## src/rtl/wb_data_sel_pipe_if.sv

```systemverilog
// Handshake bundle for the write-back selector: input beat (sources, select,
// extension, destination) with valid/ready, and the register-file side output.
interface wb_data_sel_pipe_if #(
  parameter int WIDTH  = 32,
  parameter int N_SRC  = 4,
  parameter int SEL_W  = 2,
  parameter int ADDR_W = 5
);
  logic                   in_valid;
  logic                   in_ready;
  logic [N_SRC*WIDTH-1:0] src_data;
  logic [SEL_W-1:0]       sel;
  logic [1:0]             ext_mode;
  logic [ADDR_W-1:0]      rd_addr;
  logic                   wr_en_in;
  logic                   out_valid;
  logic                   out_ready;
  logic [WIDTH-1:0]       out_data;
  logic [ADDR_W-1:0]      out_addr;
  logic                   out_wr_en;
  logic                   err_sel;

  modport master (
    output in_valid, src_data, sel, ext_mode,
    output rd_addr, wr_en_in, out_ready,
    input  in_ready, out_valid, out_data,
    input  out_addr, out_wr_en, err_sel
  );

  modport slave (
    input  in_valid, src_data, sel, ext_mode,
    input  rd_addr, wr_en_in, out_ready,
    output in_ready, out_valid, out_data,
    output out_addr, out_wr_en, err_sel
  );
endinterface

```

## src/rtl/wb_data_sel_pipe.sv

```systemverilog
// Registered write-back data selector with load extension and 2-entry skid.
// Ports: clk, reset (async, active-high), bus (slave side of the handshake).
module wb_data_sel_pipe #(
  parameter int WIDTH  = 32,
  parameter int N_SRC  = 4,
  parameter int SEL_W  = 2,
  parameter int ADDR_W = 5
) (
  input logic              clk,
  input logic              reset,
  wb_data_sel_pipe_if.slave bus
);

  typedef enum logic [1:0] {
    EMPTY,
    ONE,
    FULL
  } state_t;

  state_t state, state_nx;

  logic [WIDTH-1:0]  d, new_data;
  logic [WIDTH-1:0]  main_data, sk_data;
  logic [ADDR_W-1:0] main_addr, sk_addr;
  logic              main_wr, sk_wr, new_wr;
  logic              sel_ok, in_ready_q;
  logic              accept, xfer;
  logic              ld_main, ld_skid, mv_skid;

  // Out-of-range select yields zero data.
  always_comb begin
    d      = '0;
    sel_ok = 1'b0;
    for (int k = 0; k < N_SRC; k++) begin
      if (bus.sel == SEL_W'(k)) begin
        d      = bus.src_data[k*WIDTH +: WIDTH];
        sel_ok = 1'b1;
      end
    end
  end

  always_comb begin
    case (bus.ext_mode)
      2'b01:   new_data = {{(WIDTH-8){d[7]}}, d[7:0]};
      2'b10:   new_data = {{(WIDTH-16){d[15]}}, d[15:0]};
      2'b11:   new_data = {{(WIDTH-8){1'b0}}, d[7:0]};
      default: new_data = d;
    endcase
  end

  // x0 is hardwired; never write it.
  assign new_wr = bus.wr_en_in & (bus.rd_addr != '0);

  assign accept = bus.in_valid & in_ready_q;
  assign xfer   = (state != EMPTY) & bus.out_ready;

  always_comb begin
    state_nx = state;
    ld_main  = 1'b0;
    ld_skid  = 1'b0;
    mv_skid  = 1'b0;
    case (state)
      EMPTY: begin
        if (accept) begin
          state_nx = ONE;
          ld_main  = 1'b1;
        end
      end
      ONE: begin
        if (accept && !xfer) begin
          state_nx = FULL;
          ld_skid  = 1'b1;
        end else if (accept) begin
          ld_main = 1'b1;
        end else if (xfer) begin
          state_nx = EMPTY;
        end
      end
      FULL: begin
        if (xfer) begin
          state_nx = ONE;
          mv_skid  = 1'b1;
        end
      end
      default: state_nx = EMPTY;
    endcase
  end

  always_ff @(posedge clk or posedge reset) begin
    if (reset) begin
      state      <= EMPTY;
      in_ready_q <= 1'b1;
      bus.err_sel <= 1'b0;
    end else begin
      state      <= state_nx;
      in_ready_q <= (state_nx != FULL);
      if (accept && !sel_ok) bus.err_sel <= 1'b1;
    end
  end

  always_ff @(posedge clk or posedge reset) begin
    if (reset) begin
      main_data <= '0;
      main_addr <= '0;
      main_wr   <= 1'b0;
      sk_data   <= '0;
      sk_addr   <= '0;
      sk_wr     <= 1'b0;
    end else begin
      if (ld_main) begin
        main_data <= new_data;
        main_addr <= bus.rd_addr;
        main_wr   <= new_wr;
      end else if (mv_skid) begin
        main_data <= sk_data;
        main_addr <= sk_addr;
        main_wr   <= sk_wr;
      end
      if (ld_skid) begin
        sk_data <= new_data;
        sk_addr <= bus.rd_addr;
        sk_wr   <= new_wr;
      end
    end
  end

  assign bus.in_ready  = in_ready_q;
  assign bus.out_valid = (state != EMPTY);
  assign bus.out_data  = main_data;
  assign bus.out_addr  = main_addr;
  assign bus.out_wr_en = (state != EMPTY) & main_wr;

endmodule

```

## src/flat_wrapper.sv

```systemverilog
// flat-port wrapper written by rule: the top's interface ports become plain ports
module wb_data_sel_pipe_flat 
#(
  parameter int WIDTH  = 32,
  parameter int N_SRC  = 4,
  parameter int SEL_W  = 2,
  parameter int ADDR_W = 5
)
  (clk, reset, bus_in_valid, bus_src_data, bus_sel, bus_ext_mode, bus_rd_addr, bus_wr_en_in, bus_out_ready, bus_in_ready, bus_out_valid, bus_out_data, bus_out_addr, bus_out_wr_en, bus_err_sel);
  wb_data_sel_pipe_if #(.WIDTH(WIDTH), .N_SRC(N_SRC), .SEL_W(SEL_W), .ADDR_W(ADDR_W)) bus_i ();
  input logic clk;
  input logic reset;
  input wire logic [$bits(bus_i.in_valid)-1:0] bus_in_valid;
  input wire logic [$bits(bus_i.src_data)-1:0] bus_src_data;
  input wire logic [$bits(bus_i.sel)-1:0] bus_sel;
  input wire logic [$bits(bus_i.ext_mode)-1:0] bus_ext_mode;
  input wire logic [$bits(bus_i.rd_addr)-1:0] bus_rd_addr;
  input wire logic [$bits(bus_i.wr_en_in)-1:0] bus_wr_en_in;
  input wire logic [$bits(bus_i.out_ready)-1:0] bus_out_ready;
  output wire logic [$bits(bus_i.in_ready)-1:0] bus_in_ready;
  output wire logic [$bits(bus_i.out_valid)-1:0] bus_out_valid;
  output wire logic [$bits(bus_i.out_data)-1:0] bus_out_data;
  output wire logic [$bits(bus_i.out_addr)-1:0] bus_out_addr;
  output wire logic [$bits(bus_i.out_wr_en)-1:0] bus_out_wr_en;
  output wire logic [$bits(bus_i.err_sel)-1:0] bus_err_sel;
  assign bus_i.in_valid = bus_in_valid;
  assign bus_i.src_data = bus_src_data;
  assign bus_i.sel = bus_sel;
  assign bus_i.ext_mode = bus_ext_mode;
  assign bus_i.rd_addr = bus_rd_addr;
  assign bus_i.wr_en_in = bus_wr_en_in;
  assign bus_i.out_ready = bus_out_ready;
  assign bus_in_ready = bus_i.in_ready;
  assign bus_out_valid = bus_i.out_valid;
  assign bus_out_data = bus_i.out_data;
  assign bus_out_addr = bus_i.out_addr;
  assign bus_out_wr_en = bus_i.out_wr_en;
  assign bus_err_sel = bus_i.err_sel;
  wb_data_sel_pipe #(.WIDTH(WIDTH), .N_SRC(N_SRC), .SEL_W(SEL_W), .ADDR_W(ADDR_W)) u_core (.clk(clk), .reset(reset), .bus(bus_i));
endmodule
```

## config.mk

```make
export PLATFORM = ihp-sg13g2
export DESIGN_NAME = wb_data_sel_pipe_flat
export DESIGN_NICKNAME = d
export VERILOG_FILES = /design/src/rtl/wb_data_sel_pipe_if.sv /design/src/rtl/wb_data_sel_pipe.sv /design/src/flat_wrapper.sv
export SDC_FILE = /design/constraint.sdc
export NUM_CORES = 1
export LEC_CHECK = 0
export BUFFER_PORTS_ARGS = -buffer_cell sg13g2_buf_2
export CORE_UTILIZATION = 50
export CTS_CLUSTER_SIZE = 8
export DETAILED_ROUTE_END_ITERATION = 7
export GPL_TIMING_DRIVEN = 1
export PLACE_DENSITY = 0.8
export SLEW_MARGIN = 20
export SYNTH_ARGS = -nofsm -noshare
export SYNTH_HDL_FRONTEND = slang
export SYNTH_SLANG_ARGS = --single-unit
```

## constraint.sdc

```tcl
create_clock -name clk -period 2.9 [get_ports clk]
set_input_delay 0.145 -clock clk [delete_from_list [all_inputs] [get_ports clk]]
set_output_delay 0.145 -clock clk [all_outputs]
set_load 0.02 [all_outputs]
```

# --- Word level (Yosys, flattened, before mapping) ---
# Index checks and enable logic that the tools add are counted.
totals:
  in_bits: 142
  wordCells: 59
  output_inout_bits: 41
  reg_bits: 80
classes:
  muxes: 28
  n_reduce_logical: 9
  bitwise_logic: 4
  eq_ne: 9
ops:
  columns: ["op", "count"]
  rows:
  - ["2-to-1 mux 32 bit", 6]
  - ["case mux 32 bit (3 select lines)", 1]
  - ["2-to-1 mux 1 bit", 12]
  - ["equality test 2 bit (second input constant)", 5]
  - ["2-to-1 mux 2 bit", 5]
  - ["2-to-1 mux 5 bit", 2]
  - ["equality test 2 x 1 -> 1 bit (second input constant)", 3]
  - ["case mux 2 bit (3 select lines)", 1]
  - ["nonzero test 5 bit", 1]
  - ["bitwise AND 1 bit", 4]
  - ["zero test 2 bit", 2]
  - ["nonzero test 2 bit", 2]
  - ["logical AND 1 bit", 2]
  - ["zero test 1 bit", 2]
  - ["inequality test 2 bit (second input constant)", 1]
  - ["case mux 1 bit (2 select lines)", 1]

# --- Depth between registers and ports, before layout ---
# Gate-level depths: netlist (run 1).
logic_depth:
  ltp_word: 7
  depth_mapped: 8
  mapped_depth_nobuf: 5

# --- Worst setup path after synthesis (run 1) ---
# OpenSTA, ideal clock, no wires.
synth_path:
  kind: "input to register"
  from: "input port bus_sel[0]"
  to: "register u_core.main_data[26] (netlist: u_core.bus.out_data[26])"
  setup_ps: 132
  cell_stages: 8
  n_path_buf: 3
  slack_ps: 1792
  arrival_time_ps: 976
  cell_sequence: "buf_8 buf_16 mux2_1 a22oi_1 nor2b_2 nor3_2 buf_8 a22oi_1"
synth_via:
  elab_chain_cells: 7
  word_cells_on_any_way: 10
  classes_between: "3 x eq/ne; 6 x mux; 1 x reduce/logical"
synth_lines:
  columns: ["element", "line_no", "text"]
  rows:
  - ["start: declaration", "flat_wrapper.sv:15", "input wire logic [$bits(bus_i.sel)-1:0] bus_sel;"]
  - ["zero test 2 bit", "wb_data_sel_pipe.sv:35", "if (bus.sel == SEL_W'(k)) begin"]
  - ["2-to-1 mux 32 bit (3 in a row)", "wb_data_sel_pipe.sv:35", null]
  - ["2-to-1 mux 32 bit (*)", "wb_data_sel_pipe.sv:35", null]
  - ["case mux 32 bit (3 select lines) (*)", "wb_data_sel_pipe.sv:43", "case (bus.ext_mode)"]
  - ["2-to-1 mux 32 bit (*)", "wb_data_sel_pipe.sv:110", "if (ld_main) begin"]
  - ["end signal: assignment", "wb_data_sel_pipe.sv:111", "main_data <= new_data;"]
  - ["end signal: assignment", "wb_data_sel_pipe.sv:115", "main_data <= sk_data;"]
  - ["end: declaration", "wb_data_sel_pipe.sv:23", "logic [WIDTH-1:0] main_data, sk_data;"]
# Mark *: on every way between the ends. The rest lies on a longest branch, timed or not.
# A chain may end at the register's enable or synchronous reset.

# --- Final worst setup path (run 1) ---
layout_path:
  from: "input port bus_out_ready"
  to: "register u_core.sk_data[13]"
layout_via:
  elab_chain_cells: 5
layout_lines:
  columns: ["element", "line_no", "text"]
  rows:
  - ["start: declaration", "flat_wrapper.sv:19", "input wire logic [$bits(bus_i.out_ready)-1:0] bus_out_ready;"]
  - ["bitwise AND 1 bit", "wb_data_sel_pipe.sv:55", "assign xfer = (state != EMPTY) & bus.out_ready;"]
  - ["zero test 1 bit", "wb_data_sel_pipe.sv:70", "if (accept && !xfer) begin"]
  - ["logical AND 1 bit", "wb_data_sel_pipe.sv:70", null]
  - ["2-to-1 mux 1 bit", "wb_data_sel_pipe.sv:70", null]
  - ["2-to-1 mux 1 bit", "wb_data_sel_pipe.sv:62", "case (state)"]
  - ["end signal: assignment", "wb_data_sel_pipe.sv:120", "sk_data <= new_data;"]
  - ["end: declaration", "wb_data_sel_pipe.sv:23", null]
# Every way passes these cells.

==> flow_summary.ini, run 1 <==
[worst_setup_path]
startpoint_type = primary input
critPathArrivalTime_ns = 2.01
crit_chain = dlygate4sd3_1, buf_2, nand2b_1, nor3_1, buf_1, buf_1, nor2_1, a21oi_1
critical_path_class = primary input to flop
crit_buf_inv = 4
cp_max_fo = 8
cp_slowest_stage_delay_ns = 0.66
cp_num_cells = 8
r2r_cells = 6
endpoint_kind = flop
cpMostUsedCell = buf_1
cp_slowest_cell = nor3_1
required_ns = 3.11
crit_family = buffers and inverters

[placement]
hpwlAfterDp_mm = 15.51
io_buffers = 181
place.gp.congestion = 0.6021
placed_cell_area_sq_um = 9388
pre_cts_ws_ns = 1.196
dp.cells = 607

[pwr]
max-vdd-ir-drop_uv = 9695
total_power_mw = 4.145
leakagePower_nw = 388.1
power.density_nw_per_um2 = 422.2

[global_route]
grt_max_degree = 17
use_metal2_pct = 24.89
antenna_found_initial = 0
overflow = 0
grt-busiest-layer = Metal2
metal3_usage_pct = 15.43
use_metal4_pct = 0
grt_pass1_wl_mm = 28.53
grt_pass1_vias = 4072
track_usage_pct = 9.797

[die]
fp-row-count = 32
die-area_sq_um = 25400
tap_cells = 0
core_sq_um = 14980
die_y_um = 159.4
die_x_um = 159.4
start_util_pct = 51.64
io_pins = 183

[synthesis]
ys_ff_latch = 79
synth_top_area_share_pct = 50.05
synthCells = 409
yosysUniqueCellTypes = 28
synth_compound_area_share_pct = 16.30
ys_seq_area_share_pct = 50.05
synth_xor_area_share_pct = 0.1877
synth_comb_area_leader = multiplexers
yosys.area.top_type = dfrbpq_1
syn_area_sq_um = 7735
synth.area.mux_share_pct = 18.47
ys_warn_count = 1
mappedNetlistNets = 551
syn-mean-instance-area_sq_um = 18.91
synth-simple-area-share_pct = 8.752
ys_top_cells_by_area = dfrbpq_1, mux2_1, a22oi_1, o21ai_1, nand2_1

[timing]
relSlewSlack_pct = 67.66
drv_fanout = 1
finalHoldViolCount = 0
hold_ws_ns = 0.02272
setup_viol = 0
setup_tns_ns = 0
finalWorstSetupSlack_ns = 1.106
fin_crit_sh_pct = 61.87
min_period_ns = 1.794
rsz0062_at_grt = no
clock_skew_ns = 0.003673
slew_viol_final = 0
fmax_mhz = 557.4
tightest_slew_ns = 0.8108

[routing]
via_count = 3838
antenna_left = 0
wire_per_inst_um = 29.96
firstDrtPassIters = 4
finalWirelength_mm = 18.78
drcViolationCount = 0
viasPerCell = 6.121
drt_iter0_drc = 192

[cts]
cts_made_buffers = 17
clockBufferDepth = 2
cts_max_level = 4
cts_tree = built
clk_root_buffer_cell = buf_4
clk_pin_slew_worst_paths_ns = 0.03
cts.sinks = 79
insertion_delay_ns = 0.34

[status]
outcome = finished, violations left
violations = fanout limit

[cells_and_area]
area_growth_pct = 26.93
drive_gt1_share_pct = 32.38
stdcell_count = 627
insertedDiodeCount = 0
nets = 770
final_area_sq_um = 9818
final_core_util_pct = 65.54

[run]
cap_violations = 0

[worst_hold_path]
hp-class = primary input to flop
hold_depth = 2
[synth_stat cells]
cell,instances
a22oi_1,62
xnor2_1,1
a221oi_1,8
buf_16,1
or4_1,1
inv_1,20
or2_1,1
nand3_1,1
buf_4,1
buf_2,10
nor2_1,12
buf_1,20
buf_8,3
mux2_1,64
nand3b_1,1
nor3_2,4
dfrbpq_1,79
tielo,1
nand2_1,40
a21oi_1,16
nor2b_2,1
nor3_1,1
nand2b_1,3
mux4_1,7
nor2b_1,5
and2_1,9
and3_1,1
o21ai_1,36
[cell type report]
class / instances / area, sq um
fillers: 743 / 5162
repair buffers: 235 / 2052
multi-input cells: 274 / 3382
tie cells: 1 / 7.258
clock buffers: 17 / 391.9
inverters: 20 / 108.9
clock inverters: 1 / 5.443
flip-flops and latches: 79 / 3870
[cell families after synthesis]
kind of cell	count (synthesis)
compound gates	122
simple gates	80
flops	79
mux	71
buf+inv	55
xor+xnor	1
other cells	1
[cell usage in the layout, fill, tap and decap left out]
cell,count
buf_2,181
nand2b_1,3
buf_4,1
nor2_1,12
nor2b_1,5
mux2_1,64
inv_1,21
and3_1,1
nor3_1,1
and2_1,9
dlygate4sd3_1,2
xnor2_1,1
or4_1,1
tielo,1
nand2_1,40
dfrbpq_1,79
nor2b_2,1
a21oi_1,16
a221oi_1,8
nand3_1,1
nand3b_1,1
mux4_1,7
buf_1,52
nor3_2,4
o21ai_1,36
buf_8,16
a22oi_1,62
or2_1,1
[power by group]
part | switching [mW] | internal, mW
registers | 0.165 | 2.19
logic | 0.606 | 0.493
clock network | 0.276 | 0.417
[repair_timing]
action / CTS / global route
endpoints found under the setup margin: 0 / 0
gates resized for setup: 0 / 0
hold endpoints to repair: 2 / 1
hold buffers: 1 / 1
setup buffers: 0 / 0
[path summary, 6_finish.rpt]
kind	start	end	slack, ns
max in group asynchronous	reset	u_core.bus.out_addr[1]	1.98
worst min register to register	u_core.bus.out_addr[1]	u_core.bus.out_addr[1]	0.29
min in group asynchronous	reset	u_core.bus.out_data[17]	0.12
worst min-delay path	bus_rd_addr[3]	u_core.sk_addr[3]	0.02
worst max-delay path	bus_out_ready	u_core.sk_data[13]	1.11
worst max register to register	u_core.state[0]	u_core.sk_data[13]	1.17
[per-layer routing]
layer | share of wire [%] | routed length (um)
Metal5 | 0.032 | 6
Metal2 | 55 | 10390
Metal4 | 1.0 | 193
Metal3 | 44 | 8191
[registers in the layout, summed over array words and instances, names as in the netlist]
register,cells
u_core.sk_addr,5
u_core.state,2
u_core.bus.in_ready,1
u_core.sk_wr,1
u_core.main_wr,1
u_core.bus.out_addr,5
u_core.bus.out_data,32
u_core.sk_data,32
Power figures use the tool's default switching activity.
==> inputs of run 2 (changes only) <==
--- a/config.mk
+++ b/config.mk
@@ -5,12 +5,13 @@
 export SDC_FILE = /design/constraint.sdc
 export NUM_CORES = 1
 export LEC_CHECK = 0
+export ABC_AREA = 1
 export BUFFER_PORTS_ARGS = -buffer_cell sg13g2_buf_2
 export CORE_UTILIZATION = 50
 export CTS_CLUSTER_SIZE = 8
 export DETAILED_ROUTE_END_ITERATION = 7
 export GPL_TIMING_DRIVEN = 1
-export PLACE_DENSITY = 0.8
+export PLACE_DENSITY = 0.79
 export SLEW_MARGIN = 20
 export SYNTH_ARGS = -nofsm -noshare
 export SYNTH_HDL_FRONTEND = slang
==> constraint.sdc (replaced) <==
create_clock -name clk -period 1.7 [get_ports clk]
set_input_delay 0.085 -clock clk [delete_from_list [all_inputs] [get_ports clk]]
set_output_delay 0.085 -clock clk [all_outputs]
set_load 0.02 [all_outputs]
==> run 2 against run 1 <==
The run still ends with fanout limit unresolved. Sequential power up 70%. Core utilization down 1.8 points. Cell count up 35%. Sequential share of layout area down 3.0 points. Clock-buffer cell count unchanged.
==> flow_summary.ini, run 2 <==
[synthesis]
synthTopCellsByCount = nand2_1, dfrbpq_1, nor2b_1
synth-simple-area-share_pct = 26.75
ys_top_cells_by_area = dfrbpq_1, nand2_1, nor2b_1, a21oi_1, o21ai_1
syn-mean-instance-area_sq_um = 13.98
synth_comb_area_leader = simple AND/OR/NAND/NOR gates
ys.flop_type = dfrbpq_1
synth.area.mux_share_pct = 1.069
ys_ff_latch = 79
synth_xor_area_share_pct = 0
yosysUniqueCellTypes = 25
mappedNetlistNets = 749
yosysMostFrequentCell = nand2_1
ys_warn_count = 1
ys_seq_area_share_pct = 45.60
yosys.area.top_type = dfrbpq_1
synth_compound_area_share_pct = 16.47
synthCells = 607
synth_top_area_share_pct = 45.60
syn_area_sq_um = 8488

[worst_setup_path]
crit_chain = inv_1, nand2_1, nor3_2, buf_2, buf_1, buf_1, a21oi_1, o21ai_1, nor2b_1
critical_path_class = flop to flop
cp_max_fo = 8
endpoint_kind = flop
crit_family = buffers and inverters
cp_slowest_stage_delay_ns = 0.27
crit_buf_inv = 4
cp_slowest_cell = nor3_2
required_ns = 1.90
startpoint_type = flop
cpMostUsedCell = buf_1
critPathArrivalTime_ns = 1.69

[cts]
cts_max_level = 4
clk_root_buffer_cell = buf_4
clk_pin_slew_worst_paths_ns = 0.03
cts_tree = built
cts_resized = 0
insertion_delay_ns = 0.33
cts.sinks = 79
clockBufferDepth = 2
cts_made_buffers = 17
postCtsSetupBuffers = 0

[routing]
drt_iter0_drc = 275
via_count = 4717
drcViolationCount = 0
top_layer = Metal4
viasPerCell = 5.582
wire_per_inst_um = 24.35
finalWirelength_mm = 20.58
wl_metal4_um = 514
metal2Wirelength_mm = 9.813
antenna_left = 0
firstDrtPassIters = 4
wl_metal3_mm = 10.25

[timing]
fmax_mhz = 670.2
setup_viol = 0
relSlewSlack_pct = 88.96
rsz0062_at_grt = no
min_period_ns = 1.492
clock_skew_ns = 0.005077
setup_tns_ns = 0
drv_fanout = 1
slew_viol_final = 0
finalHoldViolCount = 0
tightest_slew_ns = 0.2768
fin_crit_sh_pct = 87.76

[cells_and_area]
nets = 988
drive_gt1_share_pct = 25.68
area_growth_pct = 25.12
insertedDiodeCount = 0
layout_commonest_cell = buf_2
final_cell_mix = buf_2, nand2_1, dfrbpq_1
stdcell_count = 845

[pwr]
power.density_nw_per_um2 = 661.6
leakagePower_nw = 445.8
max-vdd-ir-drop_uv = 19900
total_power_mw = 7.026

[die]
start_util_pct = 50.96
die-area_sq_um = 27320
die_x_um = 165.3
fp-row-count = 34
core_sq_um = 16660
die_y_um = 165.3
tap_cells = 0
io_pins = 183

[global_route]
track_usage_pct = 10.28
overflow = 0
grt_pass1_wl_mm = 31.62
grt_pass1_vias = 4962
antenna_found_initial = 0
grt_max_degree = 17

[placement]
place.gp.congestion = 0.6146
io_buffers = 181
dp.cells = 821
hpwlAfterDp_mm = 17.17

[run]
cap_violations = 0

[status]
violations = fanout limit
outcome = finished, violations left

[worst_hold_path]
hp-class = primary input to flop
==> run 2: timing repair <==
action / 4_1_cts / 5_1_grt
setup endpoints to repair: 0 / 0
endpoints found under the hold margin: 12 / 0
hold buffers: 6 / 0
==> run 2: through the flow <==
stage | setup WS [ns] | util [%] | instance area (sq um) | hold slack [ns]
3_5_place_dp | 0.2250 | 60.78 | 10120 | 0.2680
2_1_floorplan | 0.03590 | - | 8488 | 0.1749
6_report | 0.2080 | 63.76 | 10620 | 0.02817
5_1_grt | 0.04213 | 63.76 | 10620 | 0.01716
4_1_cts | 0.2164 | 63.76 | 10620 | 0.001830
3_3_place_gp | 0.3782 | 60.78 | 10120 | 0.2599
==> run 2: path summary, 6_finish.rpt <==
kind	from	end	slack, ns	cells past startpoint
worst max-delay path	u_core.bus.in_ready	u_core.bus.out_data[17]	0.21	9
max in group asynchronous	reset	u_core.sk_data[11]	1.06	4
worst min register to register	u_core.sk_data[18]	u_core.sk_data[18]	0.29	2
worst min-delay path	bus_wr_en_in	u_core.sk_wr	0.03	5
worst max register to register	u_core.bus.in_ready	u_core.bus.out_data[17]	0.21	9
min in group asynchronous	reset	u_core.bus.out_data[23]	0.11	2
==> run 2: where the power goes <==
part           switching (mW)  internal, mW
combinational            1.04         0.815
clock                   0.462         0.710
sequential              0.299          3.70
==> run 2: cells by family (layout without fill, tap and decap cells) <==
family          count (synthesis)  in the layout
buf+inv                        95            333
flops                          79             79
simple gates                  282            282
mux                             5              5
compound gates                145            145
other cells                     1              1
==> run 2: layout make-up <==
class,instances,area (sq um)
inverters,56,321.1
repair buffers,259,2264
multi-input cells,432,3759
tie cells,1,7.258
fillers,874,6037
flip-flops and latches,79,3870
clock inverters,1,5.443
clock buffers,17,391.9
==> run 2: routing by layer <==
metal / track usage [%] / vias to the layer above
Metal5: 0 / -
Metal4: 0 / 0
Metal3: 18.28 / 75
Metal2: 23.28 / 2136
Metal1: - / 2506
==> run 2: worst register-to-register path: stages, from the launching register on <==
cell and delay [ns]:
dfrbpq_1 0.17, inv_1 0.04, nand2_1 0.10, nor3_2 0.27, buf_2 0.20, buf_1 0.16
buf_1 0.17, a21oi_1 0.07, o21ai_1 0.05, nor2b_1 0.13
==> inputs of run 3 (changes only) <==
--- a/config.mk
+++ b/config.mk
@@ -7,11 +7,11 @@
 export LEC_CHECK = 0
 export ABC_AREA = 1
 export BUFFER_PORTS_ARGS = -buffer_cell sg13g2_buf_2
-export CORE_UTILIZATION = 50
+export CORE_UTILIZATION = 40
 export CTS_CLUSTER_SIZE = 8
 export DETAILED_ROUTE_END_ITERATION = 7
 export GPL_TIMING_DRIVEN = 1
-export PLACE_DENSITY = 0.79
+export PLACE_DENSITY = 0.65
 export SLEW_MARGIN = 20
 export SYNTH_ARGS = -nofsm -noshare
 export SYNTH_HDL_FRONTEND = slang
==> run 3 against run 2 <==
The run still ends with fanout limit unresolved. Wire length rose by 4.4%. Combinational power hardly changed. Core utilization shrank 11 points. Cell count is 0.24% lower. First-iteration DRC count fell by 3.6%. Flip-flop and latch count is the same. Global-route usage is 1.4 points lower. Via count is 1.0% higher. Clock skew shrank 0.00051 ns. Highest routed layer is now Metal5.
==> flow_summary.ini, run 3 (same netlist as run 2, synthesis figures left out) <==
[die]
die-area_sq_um = 32640
die_y_um = 180.7
fp-row-count = 38
core_sq_um = 20820
die_x_um = 180.7
tap_cells = 0
start_util_pct = 40.76
io_pins = 183

[timing]
hold_ws_ns = 0.04738
clock_skew_ns = 0.004566
fin_crit_sh_pct = 79.21
tightest_slew_ns = 0.2574
setup_viol = 0
fmax_mhz = 742.6
rsz0062_at_grt = no
finalHoldViolCount = 0
drv_fanout = 1
slew_viol_final = 0
min_period_ns = 1.347
setup_tns_ns = 0
relSlewSlack_pct = 89.74

[routing]
via_count = 4764
antenna_left = 0
firstDrtPassIters = 4
drcViolationCount = 0
drt_iter0_drc = 265
finalWirelength_mm = 21.49
wire_per_inst_um = 25.49
viasPerCell = 5.651

[cts]
clockBufferDepth = 2
cts.sinks = 79
insertion_delay_ns = 0.29
cts_made_buffers = 17
postCtsSetupBuffers = 0
clk_root_buffer_cell = buf_8
clk_pin_slew_worst_paths_ns = 0.03
cts_max_level = 4
cts_tree = built

[cells_and_area]
final_area_sq_um = 10970
final_cell_mix = buf_2, nand2_1, dfrbpq_1
area_growth_pct = 29.20
drive_gt1_share_pct = 25.98
nets = 986
layout_commonest_cell = buf_2
insertedDiodeCount = 0

[pwr]
power.density_nw_per_um2 = 713.6
leakagePower_nw = 681.9
max-vdd-ir-drop_uv = 8011

[worst_setup_path]
critPathArrivalTime_ns = 1.52
cp_max_fo = 7
r2r_setup_slack_ns = 0.35
r2r-end = u_core.bus.out_data[7]
required_ns = 1.88
r2r_cells = 8
startpoint_type = flop
r2r-start = u_core.state[0]
endpoint_kind = flop
critical_path_class = flop to flop

[placement]
place.gp.congestion = 0.6015
io_buffers = 181
hpwlAfterDp_mm = 17.83
placed_cell_area_sq_um = 10110

[global_route]
grt_pass1_vias = 5073
overflow = 0
track_usage_pct = 8.888
grt_max_degree = 17
grt_pass1_wl_mm = 33.24
antenna_found_initial = 0

[worst_hold_path]
hold_path.startpoint = bus_wr_en_in
hold_depth = 5
hp-class = primary input to flop
hold_end = u_core.sk_wr

[run]
cap_violations = 0

[status]
outcome = finished, violations left
violations = fanout limit
-- run 3: final cells by class --
| class | count | area, sq um |
|---|---|---|
| Sequential cell | 79 | 3870 |
| Clock inverter | 1 | 5.443 |
| Inverter | 56 | 321.1 |
| Timing Repair Buffer | 257 | 2253 |
| Clock buffer | 17 | 749.3 |
| Multi-Input combinational cell | 432 | 3759 |
| Fill cell | 1258 | 9856 |
| Tie cell | 1 | 7.258 |
-- run 3: worst max path at each step --
stage	to	from	depth (start not counted)
6_report	u_core.bus.out_data[7]	u_core.state[0]	8
5_1_grt	u_core.bus.out_data[27]	u_core.bus.in_ready	9
4_1_cts	u_core.bus.out_data[7]	u_core.state[0]	8
3_5_place_dp	u_core.sk_data[15]	bus_sel[0]	11
3_3_place_gp	u_core.bus.out_data[29]	u_core.bus.in_ready	9
2_1_floorplan	u_core.bus.in_ready	reset	1
-- run 3: where the power goes --
part           switching (mW)  total [mW]  internal (mW)
Clock                   0.586        1.99           1.41
Sequential              0.287        3.99           3.70
Combinational            1.03        1.84          0.815
Total                    1.90        7.83           5.92
-- run 3: routing by layer --
| layer | vias up | wire length, um | global-route usage, % |
|---|---|---|---|
| Metal1 | 2510 | - | - |
| Metal2 | 2150 | 11000 | 21.40 |
| Metal3 | 102 | 9867 | 14.56 |
| Metal4 | 2 | 617 | 0.3692 |
| Metal5 | - | 4 | 0 |
-- run 3: critical path, stage by stage (launching register included) --
cell and delay, ns:
dfrbpq_1 0.17, inv_1 0.07, nand2_1 0.10, nor2_1 0.23, buf_1 0.20, buf_1 0.20, a21oi_1 0.10, a21oi_1 0.08
a21o_1 0.08
-- run 3: timing repair --
| item | 4_1_cts | 5_1_grt |
|---|---|---|
| endpoints found under the hold margin | 11 | 0 |
| resized for setup | 0 | 0 |
| hold buffers | 6 | 0 |
-- run 3: stage by stage --
step | total power, mW | utilization [%] | setup slack, ns | cells
2_1_floorplan | 5.123 | - | 0.03590 | 607
4_1_cts | 7.893 | 52.67 | 0.3304 | 843
3_3_place_gp | 5.809 | 48.57 | 0.3842 | 819
6_report | 7.826 | 52.67 | 0.3534 | 843
3_5_place_dp | 5.862 | 48.57 | 0.3267 | 819
5_1_grt | 8.214 | 52.67 | 0.1877 | 843
